### src/rtl/pipeline_ctrl_pkg.sv
// Shared types and default constants for the pipeline hazard/stall controller.
package pipeline_ctrl_pkg;

  typedef enum logic [1:0] {
    RUN      = 2'd0,
    MEM_WAIT = 2'd1,
    FAULT    = 2'd2
  } ctrl_state_e;

  localparam int unsigned MEM_TIMEOUT_DEF = 16;
  localparam int unsigned CNT_W_DEF       = 16;

  // Bit order of the packed load-enable vector: {pc, id, ex, mem, wb}.
  localparam logic [4:0] LD_ALL      = 5'b11111;
  localparam logic [4:0] LD_NONE     = 5'b00000;
  localparam logic [4:0] LD_LOAD_USE = 5'b00111;

endpackage

### src/rtl/load_use_detect.sv
// Combinational load-use hazard detection between the EX load and ID sources.
module load_use_detect
  import pipeline_ctrl_pkg::*;
(
  input  logic [4:0] id_rs1,
  input  logic [4:0] id_rs2,
  input  logic [4:0] ex_rd,
  input  logic       ex_mem_read,
  output logic       load_use
);

  logic rd_nonzero;
  logic src_match;

  always_comb begin
    rd_nonzero = (ex_rd != 5'd0);
    src_match  = (ex_rd == id_rs1) || (ex_rd == id_rs2);
    load_use   = ex_mem_read && rd_nonzero && src_match;
  end

endmodule

### src/rtl/pipeline_ctrl.sv
// Pipeline controller: memory-stall FSM with timeout fault, branch flush,
// load-use bubble insertion and a saturating stall-cycle counter.
module pipeline_ctrl
  import pipeline_ctrl_pkg::*;
#(
  parameter int unsigned MEM_TIMEOUT = MEM_TIMEOUT_DEF,
  parameter int unsigned CNT_W       = CNT_W_DEF
) (
  input  logic             clk,
  input  logic             reset,
  input  logic [4:0]       id_rs1,
  input  logic [4:0]       id_rs2,
  input  logic [4:0]       ex_rd,
  input  logic             ex_mem_read,
  input  logic             ex_branch_taken,
  input  logic             mem_req,
  input  logic             dmem_ack,
  output logic             pc_ld,
  output logic             id_ld,
  output logic             ex_ld,
  output logic             mem_ld,
  output logic             wb_ld,
  output logic             flush_id,
  output logic             flush_ex,
  output logic             dmem_req,
  output logic             fault,
  output logic [CNT_W-1:0] stall_cnt
);

  localparam int unsigned WAIT_W = (MEM_TIMEOUT > 1) ? $clog2(MEM_TIMEOUT) : 1;
  localparam logic [WAIT_W-1:0] WAIT_LAST = WAIT_W'(MEM_TIMEOUT - 1);

  ctrl_state_e       state, state_nxt;
  logic [WAIT_W-1:0] wait_cnt, wait_nxt;
  logic              load_use;

  logic [4:0] ld;
  logic       fl_id, fl_ex, dreq, flt;

  load_use_detect u_load_use_detect (
    .id_rs1      (id_rs1),
    .id_rs2      (id_rs2),
    .ex_rd       (ex_rd),
    .ex_mem_read (ex_mem_read),
    .load_use    (load_use)
  );

  always_ff @(posedge clk or posedge reset) begin
    if (reset) begin
      state    <= RUN;
      wait_cnt <= '0;
    end else begin
      state    <= state_nxt;
      wait_cnt <= wait_nxt;
    end
  end

  always_comb begin
    state_nxt = state;
    wait_nxt  = wait_cnt;
    ld        = LD_NONE;
    fl_id     = 1'b0;
    fl_ex     = 1'b0;
    dreq      = 1'b0;
    flt       = 1'b0;

    unique case (state)
      RUN: begin
        dreq = mem_req;
        // Memory stall outranks branch flush, which outranks load-use.
        if (mem_req && !dmem_ack) begin
          state_nxt = MEM_WAIT;
          wait_nxt  = '0;
        end else if (ex_branch_taken) begin
          ld    = LD_ALL;
          fl_id = 1'b1;
          fl_ex = 1'b1;
        end else if (load_use) begin
          ld    = LD_LOAD_USE;
          fl_ex = 1'b1;
        end else begin
          ld = LD_ALL;
        end
      end

      MEM_WAIT: begin
        dreq = 1'b1;
        if (dmem_ack) begin
          ld        = LD_ALL;
          fl_id     = ex_branch_taken;
          fl_ex     = ex_branch_taken;
          state_nxt = RUN;
          wait_nxt  = '0;
        end else begin
          wait_nxt = wait_cnt + WAIT_W'(1);
          if (wait_cnt == WAIT_LAST) begin
            state_nxt = FAULT;
          end
        end
      end

      FAULT: begin
        flt = 1'b1;
      end

      default: begin
        state_nxt = RUN;
        wait_nxt  = '0;
      end
    endcase

    // Reset clears state asynchronously, but the outputs must also read
    // zero for the whole time reset is held, not just RUN-derived values.
    if (reset) begin
      ld    = LD_NONE;
      fl_id = 1'b0;
      fl_ex = 1'b0;
      dreq  = 1'b0;
      flt   = 1'b0;
    end
  end

  always_comb begin
    pc_ld    = ld[4];
    id_ld    = ld[3];
    ex_ld    = ld[2];
    mem_ld   = ld[1];
    wb_ld    = ld[0];
    flush_id = fl_id;
    flush_ex = fl_ex;
    dmem_req = dreq;
    fault    = flt;
  end

  always_ff @(posedge clk or posedge reset) begin
    if (reset) begin
      stall_cnt <= '0;
    end else if (!pc_ld && (stall_cnt != '1)) begin
      stall_cnt <= stall_cnt + CNT_W'(1);
    end
  end

endmodule

### config.mk
export PLATFORM = asap7
export DESIGN_NAME = pipeline_ctrl
export DESIGN_NICKNAME = d
export VERILOG_FILES = /design/src/rtl/pipeline_ctrl_pkg.sv /design/src/rtl/load_use_detect.sv /design/src/rtl/pipeline_ctrl.sv
export SDC_FILE = /design/constraint.sdc
export NUM_CORES = 1
export LEC_CHECK = 0
export BUFFER_PORTS_ARGS = -buffer_cell BUFx2_ASAP7_75t_R
export CORE_AREA = 1.2 1.2 8.9 9.1
export CORNER = BC
export CTS_BUF_LIST = BUFx8_ASAP7_75t_R
export CTS_CLUSTER_DIAMETER = 25
export DETAILED_ROUTE_END_ITERATION = 8
export DIE_AREA = 0 0 10.1 10.3
export SYNTH_ARGS = -nofsm -noshare
export SYNTH_HDL_FRONTEND = slang
export SYNTH_SLANG_ARGS = --single-unit
### constraint.sdc
# times in ps, capacitances in fF
create_clock -name clk -period 220 [get_ports clk]
set_input_delay 11 -clock clk [delete_from_list [all_inputs] [get_ports clk]]
set_output_delay 11 -clock clk [all_outputs]
set_load 1 [all_outputs]
==> metrics.txt, run 1 <==
# TYPE chip_impl_metric gauge
chip_impl_metric{name="final-hold-violation-count",unit=""} 0
chip_impl_metric{name="power.sequential.fraction",unit=""} 0.348
chip_impl_metric{name="placedInstanceArea",unit="sq um"} 26.3
chip_impl_metric{name="detail_route.drc_violations",unit=""} 0
chip_impl_metric{name="drt_iter0_markers",unit=""} 33
chip_impl_metric{name="power.density",unit="nW/um^2"} 25400
chip_impl_metric{name="overflow",unit=""} 0
chip_impl_metric{name="global_route_usage_over_all_layers",unit=""} 0.0485
chip_impl_metric{name="fmaxAchievable",unit="GHz"} 4.74
chip_impl_metric{name="drv_slew",unit=""} 0
chip_impl_info{name="cp-end-kind",value="register"} 1
chip_impl_metric{name="detailroute.wirelength.m4",unit="um"} 55
chip_impl_metric{name="netlist_instances",unit=""} 138
chip_impl_metric{name="port-buffer-count",unit=""} 45
chip_impl_metric{name="cpPeakStageDelay",unit="ps"} 44
chip_impl_metric{name="grt_pass1_vias",unit=""} 1403
chip_impl_metric{name="maxCapViolCount",unit=""} 0
chip_impl_metric{name="netSwitchingPower",unit="uW"} 234
chip_impl_info{name="start_kind",value="register"} 1
chip_impl_metric{name="hpwl",unit="um"} 337
chip_impl_metric{name="finalInstanceArea",unit="sq um"} 27.0
chip_impl_metric{name="core_area",unit="sq um"} 57.6
chip_impl_metric{name="floorplan.rows",unit=""} 28
chip_impl_metric{name="worstPathMaxFanout",unit=""} 13
chip_impl_info{name="rr_endpoint",value="stall_cnt[4]$_DFFE_PP0P_"} 1
chip_impl_metric{name="avgViaCountPerCell",unit=""} 5.42
chip_impl_metric{name="min_period",unit="ps"} 211
chip_impl_metric{name="fraction_of_power_spent_switching_nets",unit=""} 0.341
chip_impl_metric{name="clk_transition_reported_paths",unit="ps"} 12
chip_impl_metric{name="clock_net_sink_count",unit=""} 22
chip_impl_metric{name="die-area",unit="sq um"} 104
chip_impl_info{name="timing.hold.worst.class",value="in -> async"} 1
chip_impl_metric{name="worst_skew_pair.late_latency",unit="ps"} 35
chip_impl_metric{name="synth_area",unit="sq um"} 20.1
chip_impl_metric{name="area_growth_from_synthesis_to_layout",unit="%"} 34.6
chip_impl_metric{name="fin_setup_tns",unit="ps"} 0
chip_impl_metric{name="die_x",unit="um"} 10.1
chip_impl_metric{name="floorplan.initialDensity",unit=""} 0.349
chip_impl_metric{name="ff2ff_path_depth",unit=""} 6
chip_impl_metric{name="yosys_warnings",unit=""} 1
chip_impl_metric{name="number_of_i_o_pins",unit=""} 46
chip_impl_info{name="grt.busiest_layer",value="M2"} 1
chip_impl_metric{name="final_nets",unit=""} 236
chip_impl_info{name="cell_by_cell_trace_of_the_critical_path",value="OR5x1, OR3x1, NOR2x1, AO21x2, OR5x1, XNOR2x2"} 1
chip_impl_metric{name="antenna_left",unit=""} 0
chip_impl_info{name="unrepaired_setup_endpoints_after_global_routing",value="false"} 1
chip_impl_metric{name="power_leakage",unit="uW"} 0.0148
chip_impl_metric{name="wire_per_inst",unit="um"} 1.48
chip_impl_metric{name="layout-drive-gt1-share",unit=""} 0.430
chip_impl_metric{name="gp_routability_congestion",unit=""} 0.558
chip_impl_metric{name="worst_slew_margin_rel",unit=""} 0.840
chip_impl_metric{name="gr-usage-m4",unit=""} 0.0316
chip_impl_metric{name="p_comb_frac",unit=""} 0.485
chip_impl_metric{name="synth.yosys.seq_area_share",unit=""} 0.415
chip_impl_metric{name="grt_util_m2",unit=""} 0.106
chip_impl_metric{name="routed_wirelength",unit="um"} 400
chip_impl_metric{name="tightest_slew",unit="ps"} 51.3
chip_impl_metric{name="r2r_slack",unit="ps"} 9
chip_impl_info{name="path_class",value="reg -> reg"} 1
chip_impl_metric{name="synth_area_per_cell",unit="sq um"} 0.145
chip_impl_metric{name="grt_pass1_wl",unit="um"} 650
chip_impl_metric{name="use_m3",unit=""} 0.0816
chip_impl_metric{name="critical_path_arrival",unit="ps"} 233
chip_impl_metric{name="drt_pass1_iterations",unit=""} 2
chip_impl_metric{name="post_cts_hold_buffer_count",unit=""} 0
chip_impl_info{name="critPathMostFrequentCell",value="OR5x1"} 1
chip_impl_metric{name="yosysUniqueCellTypes",unit=""} 26
chip_impl_metric{name="total_of_endpoints_with_negative_setup_slack_in_the_final_report",unit=""} 0
chip_impl_info{name="critPathSlowestCell",value="OR5x1"} 1
chip_impl_metric{name="h-tree-depth",unit=""} 1
chip_impl_metric{name="grt_start_max_net_pins",unit=""} 24
chip_impl_metric{name="vdd.ir_drop.worst",unit="mV"} 4.03
chip_impl_metric{name="min_period_over_period",unit=""} 0.960
chip_impl_metric{name="cts-root-to-sink-buffers",unit=""} 2
chip_impl_info{name="ctsRootBufferMaster",value="BUFx8"} 1
chip_impl_metric{name="yosys_register_bits",unit=""} 22
chip_impl_metric{name="insertedDiodeCount",unit=""} 0
chip_impl_metric{name="fin_worst_skew",unit="ps"} 1.70
chip_impl_info{name="tritoncts",value="done"} 1
chip_impl_metric{name="route.m3.wl",unit="um"} 174
chip_impl_metric{name="worst_ep_required_time",unit="ps"} 242
chip_impl_metric{name="power_frac_clock",unit=""} 0.166
chip_impl_metric{name="power_report.internal_total",unit="uW"} 452
chip_impl_metric{name="die_y",unit="um"} 10.3
chip_impl_metric{name="routedLengthm2",unit="um"} 154
chip_impl_info{name="r2r_start",value="stall_cnt[0]$_DFFE_PP0P_"} 1
chip_impl_metric{name="cts-buffers-inserted",unit=""} 3
chip_impl_metric{name="vias",unit=""} 1463
chip_impl_info{name="run_status",value="finished clean"} 1
-- routing by layer --
metal	vias up	share of wire
M5	0	0.040
M3	78	0.44
M6	0	0
M7	-	0
M2	788	0.39
M1	580	-
M4	17	0.14
-- cells in the mapped netlist --
| cell | n | area share |
|---|---|---|
| DFFASRHQNx1 | 22 | 0.42 |
| INVx1 | 22 | 0.048 |
| OR3x1 | 10 | 0.044 |
| XOR2x2 | 10 | 0.080 |
| OR4x1 | 8 | 0.041 |
| AND2x2 | 7 | 0.031 |
| AO21x1 | 6 | 0.026 |
| OR5x1 | 6 | 0.035 |
| XNOR2x1 | 6 | 0.052 |
| AND3x1 | 5 | 0.022 |
| NAND2x1 | 5 | 0.022 |
| XNOR2x2 | 5 | 0.040 |
| BUFx2 | 4 | 0.015 |
| OAI21x1 | 4 | 0.023 |
| NOR2x1 | 3 | 0.013 |
| OA21x2 | 3 | 0.015 |
| OA211x2 | 2 | 0.012 |
| OR2x2 | 2 | 0.0087 |
| AO211x2 | 1 | 0.012 |
| AO21x2 | 1 | 0.0051 |
| AO31x2 | 1 | 0.012 |
| AOI21x1 | 1 | 0.0058 |
| AOI22x1 | 1 | 0.0073 |
| BUFx6f | 1 | 0.0073 |
| NOR3x1 | 1 | 0.0080 |
| TIEHIx1 | 1 | 0.0022 |
-- cell families (layout without fill, tap and decap cells) --
kind of cell	count (synthesis)	in the layout	share of synthesized area
buf+inv	27	82	0.0697
flops	22	22	0.415
simple gates	47	47	0.223
compound gates	20	20	0.118
other cells	1	22	0.00218
xor+xnor	21	21	0.172
-- repair_timing --
item                       in CTS  in global routing
setup buffers                   0                  1
setup endpoints to repair       0                  2
gates resized for setup         0                  0
-- power by group through the flow --
stage               clock, uW  combinational (uW)  sequential [uW]
floorplan                   0                 213              254
global placement            0                 332              242
detailed placement          0                 334              243
CTS                       117                 334              240
global route              122                 350              242
finish                    114                 333              239
-- how the worst max path moves through the flow --
stage,start,end,cells after the start
2_1_floorplan,stall_cnt[1]$_DFFE_PP0P_,stall_cnt[10]$_DFFE_PP0P_,7
3_3_place_gp,stall_cnt[3]$_DFFE_PP0P_,stall_cnt[4]$_DFFE_PP0P_,6
3_5_place_dp,stall_cnt[3]$_DFFE_PP0P_,stall_cnt[4]$_DFFE_PP0P_,6
4_1_cts,stall_cnt[3]$_DFFE_PP0P_,stall_cnt[4]$_DFFE_PP0P_,6
5_1_grt,stall_cnt[0]$_DFFE_PP0P_,stall_cnt[4]$_DFFE_PP0P_,6
6_report,stall_cnt[0]$_DFFE_PP0P_,stall_cnt[4]$_DFFE_PP0P_,6
-- registers in the layout, summed over array words and instances, names as in the netlist --
name,cells
stall_cnt,16
state,2
wait_cnt,4
-- layout by cell type (no fill, tap or decap) --
cell,Yosys,layout
AND2x2,7,7
AND3x1,5,5
AO211x2,1,1
AO21x1,6,6
AO21x2,1,1
AO31x2,1,1
AOI21x1,1,1
AOI22x1,1,1
BUFx2,4,45
BUFx3,0,11
BUFx8,0,3
DFFASRHQNx1,22,22
INVx1,22,22
INVx3,0,1
NAND2x1,5,5
NOR2x1,3,3
NOR3x1,1,1
OA211x2,2,2
OA21x2,3,3
OAI21x1,4,4
OR2x2,2,2
OR3x1,10,10
OR4x1,8,8
OR5x1,6,6
TIEHIx1,1,22
XNOR2x1,6,6
XNOR2x2,5,5
XOR2x2,10,10
-- metrics by stage --
step / hold WS, ps / worst slack, ps / std cells / utilization / power [uW]
after floorplan: 21.1 / 2.20 / 159 / - / 467
after global placement: 38.6 / 8.53 / 265 / 0.458 / 574
after detailed placement: 38.4 / 5.94 / 265 / 0.458 / 576
after CTS: 2.82 / 5.21 / 269 / 0.468 / 691
after global routing: 4.34 / 2.07 / 270 / 0.470 / 714
final: 3.83 / 8.87 / 270 / 0.470 / 686
-- layout make-up --
class,instances,area [sq um]
Clock buffer,3,0.525
Fill cell,309,30.5
Timing Repair Buffer,56,4.24
Clock inverter,1,0.0729
Sequential cell,22,8.34
Tie cell,22,0.962
Inverter,22,0.962
Tap cell,56,1.63
Multi-Input combinational cell,88,10.3
-- worst max-delay path, delay by kind of cell, from the launching register on --
kind	cells	cell delay (ps)
xor gates and xnor gates	1	21
DFF	1	44
and+or+nand+nor	4	105
AOI/OAI and AO/OA	1	26
No activity file was read; power rests on OpenSTA's default activity.
==> run 2: changes to the inputs <==
- CTS_BUF_LIST: BUFx8_ASAP7_75t_R -> default
==> run 2 against run 1 <==
  * Non-clock buffer count grew 2
  * Fmax shrank 0.51%
  * Sequential power is essentially flat
  * Clock power shrank 39%
  * Setup slack lost 1.1 ps
  * Clock-buffer cell count is the same
  * Critical endpoint unchanged
  * Highest routed layer unchanged
==> metrics.txt, run 2 (synthesis gave the netlist of run 1 again) <==
# TYPE chip_impl_metric gauge
chip_impl_info{name="r2r_start",value="state[1]$_DFFE_PP0P_"} 1
chip_impl_metric{name="worst_ep_required_time",unit="ps"} 244
chip_impl_metric{name="cpPeakStageDelay",unit="ps"} 60
chip_impl_metric{name="ff2ff_path_depth",unit=""} 5
chip_impl_metric{name="min_period",unit="ps"} 212
chip_impl_info{name="critPathLaunch",value="state[1]$_DFFE_PP0P_"} 1
chip_impl_metric{name="tightest_slew",unit="ps"} 51.1
chip_impl_metric{name="port-buffer-count",unit=""} 45
chip_impl_metric{name="worst_slew_margin_rel",unit=""} 0.840
chip_impl_metric{name="insertedDiodeCount",unit=""} 0
chip_impl_info{name="register_with_the_highest_flop_count",value="stall_cnt"} 1
chip_impl_metric{name="worst_skew_pair.late_latency",unit="ps"} 36
chip_impl_info{name="timing.hold.worst.class",value="in -> async"} 1
chip_impl_metric{name="drt_iter0_markers",unit=""} 33
chip_impl_metric{name="die_x",unit="um"} 10.1
chip_impl_metric{name="final_nets",unit=""} 238
chip_impl_metric{name="power.density",unit="nW/um^2"} 23800
chip_impl_metric{name="die_y",unit="um"} 10.3
chip_impl_metric{name="clk_transition_reported_paths",unit="ps"} 29
chip_impl_metric{name="r2r_slack",unit="ps"} 8
chip_impl_metric{name="area_growth_from_synthesis_to_layout",unit="%"} 33.8
chip_impl_metric{name="global_route_usage_over_all_layers",unit=""} 0.0477
chip_impl_info{name="unrepaired_setup_endpoints_after_global_routing",value="false"} 1
chip_impl_info{name="cp-end-kind",value="register"} 1
chip_impl_metric{name="floorplan.initialDensity",unit=""} 0.349
chip_impl_metric{name="post_layout_nonfiller_instances",unit=""} 272
chip_impl_metric{name="hpwl",unit="um"} 337
chip_impl_metric{name="overflow",unit=""} 0
chip_impl_info{name="top_regs",value="stall_cnt x16, wait_cnt x4, state x2"} 1
chip_impl_metric{name="drv_slew",unit=""} 0
chip_impl_metric{name="finalInstanceArea",unit="sq um"} 26.9
chip_impl_info{name="layout_common_cells",value="BUFx2, INVx1, DFFASRHQNx1, TIEHIx1, BUFx3"} 1
chip_impl_metric{name="layout-drive-gt1-share",unit=""} 0.435
chip_impl_metric{name="grt_pass1_wl",unit="um"} 649
chip_impl_metric{name="vdd.ir_drop.worst",unit="mV"} 3.97
chip_impl_metric{name="total_of_endpoints_with_negative_setup_slack_in_the_final_report",unit=""} 0
chip_impl_metric{name="avgViaCountPerCell",unit=""} 5.40
chip_impl_metric{name="number_of_i_o_pins",unit=""} 46
chip_impl_info{name="tritoncts",value="done"} 1
chip_impl_metric{name="placedInstanceArea",unit="sq um"} 26.3
chip_impl_metric{name="cts-buffers-inserted",unit=""} 3
chip_impl_metric{name="fin_worst_skew",unit="ps"} 3.35
chip_impl_metric{name="fin_setup_tns",unit="ps"} 0
chip_impl_metric{name="vias",unit=""} 1469
chip_impl_metric{name="routed_wirelength",unit="um"} 400
chip_impl_info{name="run_status",value="finished clean"} 1
chip_impl_info{name="layout.cells.most_common",value="BUFx2"} 1
chip_impl_metric{name="drt_pass1_iterations",unit=""} 2
chip_impl_metric{name="die-area",unit="sq um"} 104
chip_impl_info{name="path_class",value="reg -> reg"} 1
chip_impl_metric{name="wire_per_inst",unit="um"} 1.47
chip_impl_info{name="cell_by_cell_trace_of_the_critical_path",value="AND2x2, AND2x2, AO21x2, OR5x1, XNOR2x2"} 1
chip_impl_metric{name="final-hold-violation-count",unit=""} 0
chip_impl_metric{name="detail_route.drc_violations",unit=""} 0
chip_impl_metric{name="antenna_left",unit=""} 0
chip_impl_metric{name="min_period_over_period",unit=""} 0.965
chip_impl_info{name="critPathMostFrequentCell",value="AND2x2"} 1
chip_impl_info{name="start_kind",value="register"} 1
chip_impl_metric{name="gp_routability_congestion",unit=""} 0.558
chip_impl_metric{name="power_leakage",unit="uW"} 0.0146
chip_impl_metric{name="place.detailed.instances",unit=""} 265
chip_impl_metric{name="worstPathMaxFanout",unit=""} 13
chip_impl_metric{name="cts-root-to-sink-buffers",unit=""} 2
chip_impl_metric{name="floorplan.rows",unit=""} 28
chip_impl_metric{name="clock_net_sink_count",unit=""} 22
chip_impl_metric{name="fmaxAchievable",unit="GHz"} 4.71
chip_impl_metric{name="grt_pass1_vias",unit=""} 1410
chip_impl_metric{name="grt_start_max_net_pins",unit=""} 24
chip_impl_metric{name="cts_repair_resize_count",unit=""} 0
chip_impl_metric{name="maxCapViolCount",unit=""} 0
chip_impl_info{name="crit_end",value="stall_cnt[4]$_DFFE_PP0P_"} 1
chip_impl_metric{name="h-tree-depth",unit=""} 1
chip_impl_info{name="ctsRootBufferMaster",value="BUFx2"} 1
chip_impl_metric{name="largest_register_ff_count",unit=""} 16
chip_impl_metric{name="critical_path_arrival",unit="ps"} 236
chip_impl_info{name="critPathSlowestCell",value="DFFASRHQNx1"} 1
chip_impl_info{name="rr_endpoint",value="stall_cnt[4]$_DFFE_PP0P_"} 1
chip_impl_metric{name="core_area",unit="sq um"} 57.6
[run 2: cell types whose count changed in the layout (fill, tap and decap cells not counted), sizes merged]
cell	delta
BUF	+2
[run 2: final cells by class]
| cell class | count | area [sq um] |
|---|---|---|
| fillers | 313 | 30.7 |
| multi-input cells | 88 | 10.3 |
| flip-flops and latches | 22 | 8.34 |
| repair buffers | 58 | 4.39 |
| well taps | 56 | 1.63 |
| inverters | 22 | 0.962 |
| tie cells | 22 | 0.962 |
| clock buffers | 3 | 0.219 |
| clock inverters | 1 | 0.0729 |
[run 2: power breakdown]
group          leakage, uW  internal [uW]  switching (uW)  total [uW]
clock network     0.000179           21.3            48.0        69.3
registers          0.00259            200            37.4         238
logic               0.0118            187             147         334
total               0.0146            408             233         641
[run 2: critical path, delay by kind of cell (launching register included)]
family	cells	cell delay [ps]
AO/OA/AOI/OAI	1	33
XOR/XNOR	1	21
flip-flops	1	60
AND/OR/NAND/NOR	3	82
[run 2: timing repair]
| action | 4_1_cts | 5_1_grt |
|---|---|---|
| setup endpoints to repair | 0 | 5 |
| setup buffers | 0 | 1 |
| endpoints found under the hold margin | 23 | 0 |
| hold buffers | 2 | 0 |
[run 2: worst min path at each step]
stage	startpoint	to	slack [ps]
after floorplan	dmem_ack	state[1]$_DFFE_PP0P_	21
after global placement	reset	wait_cnt[2]$_DFFE_PP0P_	39
after detailed placement	reset	stall_cnt[6]$_DFFE_PP0P_	38
after CTS	reset	stall_cnt[6]$_DFFE_PP0P_	9
after global routing	reset	stall_cnt[6]$_DFFE_PP0P_	10
final	reset	stall_cnt[6]$_DFFE_PP0P_	10
[run 2: metal layers]
metal,GRT usage,routed length [um],up-vias
M7,0,0,-
M6,0,0,0
M5,0.0201,15,0
M4,0.0281,58,17
M3,0.0822,176,85
M2,0.106,151,783
M1,-,-,584
[run 2: stage by stage]
step	total power [uW]	utilization	setup slack, ps	hold slack, ps
floorplan	467	-	2.20	21.1
global placement	574	0.458	8.53	38.6
detailed placement	576	0.458	5.94	38.4
CTS	645	0.465	3.83	9.21
global route	668	0.467	0.269	10.3
finish	641	0.467	7.77	10.0
==> run 3: changes to the inputs <==
- ABC_AREA: default -> 1
- CORE_AREA: 1.2 1.2 8.9 9.1 -> 1.2 1.2 10 10.2
- DIE_AREA: 0 0 10.1 10.3 -> 0 0 11.2 11.4
==> run 3 against run 2 <==
  * Sequential share of layout area decreased by 5.9 points
  * Critical endpoint is now flush_ex
  * Via count is 21% higher
  * Final cell count rose by 22%
  * Largest cell class unchanged
  * Clock power up 26%
  * Hold slack got worse by 4.2 ps
  * Register-to-register slack improved by 5 ps
  * First-iteration DRC count down 30%
  * Global-route usage fell by 0.13 points
==> metrics.txt, run 3 <==
# TYPE chip_impl_metric gauge
chip_impl_metric{name="die_y",unit="um"} 11.4
chip_impl_metric{name="worst_slew_margin_rel",unit=""} 0.809
chip_impl_info{name="synth.cells.most_frequent",value="OAI21x1, INVx1, DFFASRHQNx1"} 1
chip_impl_metric{name="synth_async_sr_flop_share",unit=""} 1.00
chip_impl_info{name="worstHoldStart",value="dmem_ack"} 1
chip_impl_info{name="cell_by_cell_trace_of_the_critical_path",value="NAND2x1, AOI21x1, OA21x2, BUFx3, AO32x1, BUFx2"} 1
chip_impl_metric{name="final_nets",unit=""} 291
chip_impl_info{name="run_status",value="finished clean"} 1
chip_impl_metric{name="sequential_cell_area",unit="sq um"} 8.34
chip_impl_metric{name="avgViaCountPerCell",unit=""} 5.33
chip_impl_info{name="tritoncts",value="done"} 1
chip_impl_metric{name="grt_start_max_net_pins",unit=""} 25
chip_impl_metric{name="total_of_endpoints_with_negative_setup_slack_in_the_final_report",unit=""} 0
chip_impl_metric{name="h-tree-depth",unit=""} 1
chip_impl_metric{name="synth_area",unit="sq um"} 26.0
chip_impl_metric{name="fin_setup_tns",unit="ps"} 0
chip_impl_metric{name="yosys_register_bits",unit=""} 22
chip_impl_metric{name="yosysUniqueCellTypes",unit=""} 30
chip_impl_metric{name="hpwl",unit="um"} 384
chip_impl_info{name="critical-path-top-delay-family",value="compound AO/OA/AOI/OAI gates"} 1
chip_impl_info{name="cp-end-kind",value="output pin"} 1
chip_impl_metric{name="drt_iter0_markers",unit=""} 23
chip_impl_metric{name="port-buffer-count",unit=""} 45
chip_impl_metric{name="grt_pass1_wl",unit="um"} 794
chip_impl_metric{name="netlist_instances",unit=""} 187
chip_impl_metric{name="wire_per_inst",unit="um"} 1.40
chip_impl_metric{name="cts-root-to-sink-buffers",unit=""} 2
chip_impl_info{name="post-synth-top-count-cell",value="OAI21x1"} 1
chip_impl_metric{name="final-hold-violation-count",unit=""} 0
chip_impl_metric{name="floorplan.initialDensity",unit=""} 0.343
chip_impl_metric{name="power.density",unit="nW/um^2"} 22800
chip_impl_metric{name="gp_routability_congestion",unit=""} 0.524
chip_impl_metric{name="number_of_i_o_pins",unit=""} 46
chip_impl_info{name="ctsRootBufferMaster",value="BUFx2"} 1
chip_impl_metric{name="hold_path_depth",unit=""} 4
chip_impl_info{name="layout_common_cells",value="BUFx2, OAI21x1, INVx1, DFFASRHQNx1, TIEHIx1"} 1
chip_impl_metric{name="fmaxAchievable",unit="GHz"} 4.77
chip_impl_metric{name="critical_path_arrival",unit="ps"} 199
chip_impl_metric{name="worstPathMaxFanout",unit=""} 6
chip_impl_metric{name="floorplan.rows",unit=""} 32
chip_impl_metric{name="synth_area_per_cell",unit="sq um"} 0.139
chip_impl_metric{name="cts_repair_resize_count",unit=""} 0
chip_impl_metric{name="die-area",unit="sq um"} 128
chip_impl_metric{name="min_period_over_period",unit=""} 0.953
chip_impl_metric{name="path_length_in_cells_of_the_critical_path",unit=""} 6
chip_impl_info{name="path_class",value="reg -> out"} 1
chip_impl_metric{name="drv_slew",unit=""} 0
chip_impl_metric{name="post-synth-top-area-fraction",unit=""} 0.321
chip_impl_metric{name="power_leakage",unit="uW"} 0.0178
chip_impl_metric{name="timing.final.ws_setup",unit="ps"} 10.3
chip_impl_metric{name="insertedDiodeCount",unit=""} 0
chip_impl_metric{name="hold_slack",unit="ps"} 5.79
chip_impl_info{name="timing.hold.worst.class",value="in -> reg"} 1
chip_impl_info{name="critPathLaunch",value="state[1]$_DFFE_PP0P_"} 1
chip_impl_metric{name="ff2ff_path_depth",unit=""} 8
chip_impl_metric{name="worst_skew_pair.late_latency",unit="ps"} 36
chip_impl_metric{name="drt_pass1_iterations",unit=""} 2
chip_impl_info{name="critPathSlowestCell",value="DFFASRHQNx1"} 1
chip_impl_metric{name="vias",unit=""} 1774
chip_impl_info{name="r2r_start",value="stall_cnt[1]$_DFFE_PP0P_"} 1
chip_impl_metric{name="maxCapViolCount",unit=""} 0
chip_impl_info{name="netlist.top_cell.by_area",value="DFFASRHQNx1"} 1
chip_impl_info{name="layout.cells.most_common",value="BUFx2"} 1
chip_impl_metric{name="grt_pass1_vias",unit=""} 1798
chip_impl_metric{name="antenna_left",unit=""} 0
chip_impl_info{name="top_regs",value="stall_cnt x16, wait_cnt x4, state x2"} 1
chip_impl_metric{name="yosys_warnings",unit=""} 1
chip_impl_metric{name="layout-drive-gt1-share",unit=""} 0.420
chip_impl_metric{name="worstPathBufferInverterCount",unit=""} 2
chip_impl_metric{name="detail_route.drc_violations",unit=""} 0
chip_impl_metric{name="cts-buffers-inserted",unit=""} 3
chip_impl_metric{name="routed_wirelength",unit="um"} 466
chip_impl_info{name="unrepaired_setup_endpoints_after_global_routing",value="false"} 1
chip_impl_metric{name="largest_register_ff_count",unit=""} 16
chip_impl_info{name="dominantRegCellSynth",value="DFFASRHQNx1"} 1
chip_impl_metric{name="area_taken_by_multi_input_logic_gates",unit="sq um"} 15.0
chip_impl_info{name="start_kind",value="register"} 1
chip_impl_metric{name="die_x",unit="um"} 11.2
chip_impl_info{name="register_with_the_highest_flop_count",value="stall_cnt"} 1
chip_impl_metric{name="synth.yosys.seq_area_share",unit=""} 0.321
chip_impl_metric{name="tightest_slew",unit="ps"} 61.0
chip_impl_metric{name="min_period",unit="ps"} 210
chip_impl_metric{name="clock_net_sink_count",unit=""} 22
chip_impl_metric{name="global_route_usage_over_all_layers",unit=""} 0.0464
chip_impl_metric{name="fill_cells",unit=""} 434
chip_impl_metric{name="fin_worst_skew",unit="ps"} 3.13
chip_impl_metric{name="core_area",unit="sq um"} 75.6
chip_impl_metric{name="area_growth_from_synthesis_to_layout",unit="%"} 27.9
chip_impl_metric{name="dpl_worst_slack",unit="ps"} 17.2
chip_impl_metric{name="clk_transition_reported_paths",unit="ps"} 29
chip_impl_info{name="post_synth_main_area_contributors",value="DFFASRHQNx1, OAI21x1, XOR2x2"} 1
chip_impl_metric{name="overflow",unit=""} 0
chip_impl_metric{name="vdd.ir_drop.worst",unit="mV"} 5.84
chip_impl_metric{name="cpPeakStageDelay",unit="ps"} 55
chip_impl_metric{name="worst_ep_required_time",unit="ps"} 209
-- run 3: power by group --
part	leakage [uW]	internal (uW)	switching, uW
clock	0.000283	39.1	48.1
combinational	0.0152	214	247
sequential	0.00235	170	38.7
-- run 3: timing repair --
action,4_1_cts,5_1_grt
endpoints found under the setup margin,2,2
endpoints found under the hold margin,1,0
setup buffers,4,5
pin swaps,0,0
hold buffers,3,0
-- run 3: worst min-delay path, delay by kind of cell --
kind / cells / cell delay, ps
AO/OA/AOI/OAI: 1 / 14
AND/OR/NAND/NOR: 1 / 13
buffers and inverters: 2 / 18
-- run 3: stage by stage --
stage | instance area [sq um] | std cells | power [uW] | utilization
final | 33.2 | 333 | 758 | 0.439
after global routing | 33.2 | 333 | 790 | 0.439
after CTS | 32.8 | 328 | 748 | 0.433
after detailed placement | 31.8 | 317 | 643 | 0.421
after global placement | 31.8 | 317 | 641 | 0.421
after floorplan | 26.9 | 208 | 568 | -
-- run 3: area by class of cell --
cell class,count,share of cell area
clock buffer,4,0.0119
inverter,34,0.0492
multi-input combinational,123,0.453
sequential,22,0.251
tap,64,0.0562
tie,22,0.0290
timing repair buffer,64,0.149
-- run 3: final timing paths --
path | to | slack (ps)
hold reg to reg | stall_cnt[15]$_DFFE_PP0P_ | 48
min in group asynchronous | wait_cnt[2]$_DFFE_PP0P_ | 10
setup reg to reg | stall_cnt[10]$_DFFE_PP0P_ | 13
hold / removal | wait_cnt[0]$_DFFE_PP0P_ | 6
max in group asynchronous | stall_cnt[14]$_DFFE_PP0P_ | 180
setup / recovery | flush_ex | 10
-- run 3: layer usage --
metal  up-vias  GRT usage  routed length, um
M1         726          -                  -
M2         937     0.0993                170
M3          79     0.0901                224
M4          32     0.0155                 40
M5           0     0.0218                 31
M6           0          0                  0
M7           -          0                  0
-- run 3: logic make-up after synthesis --
kind of cell / count (synthesis) / share of synthesized area
simple gates: 54 / 0.240
other cells: 1 / 0.00169
xor+xnor: 20 / 0.124
flops: 22 / 0.321
buf+inv: 41 / 0.0972
compound gates: 49 / 0.216
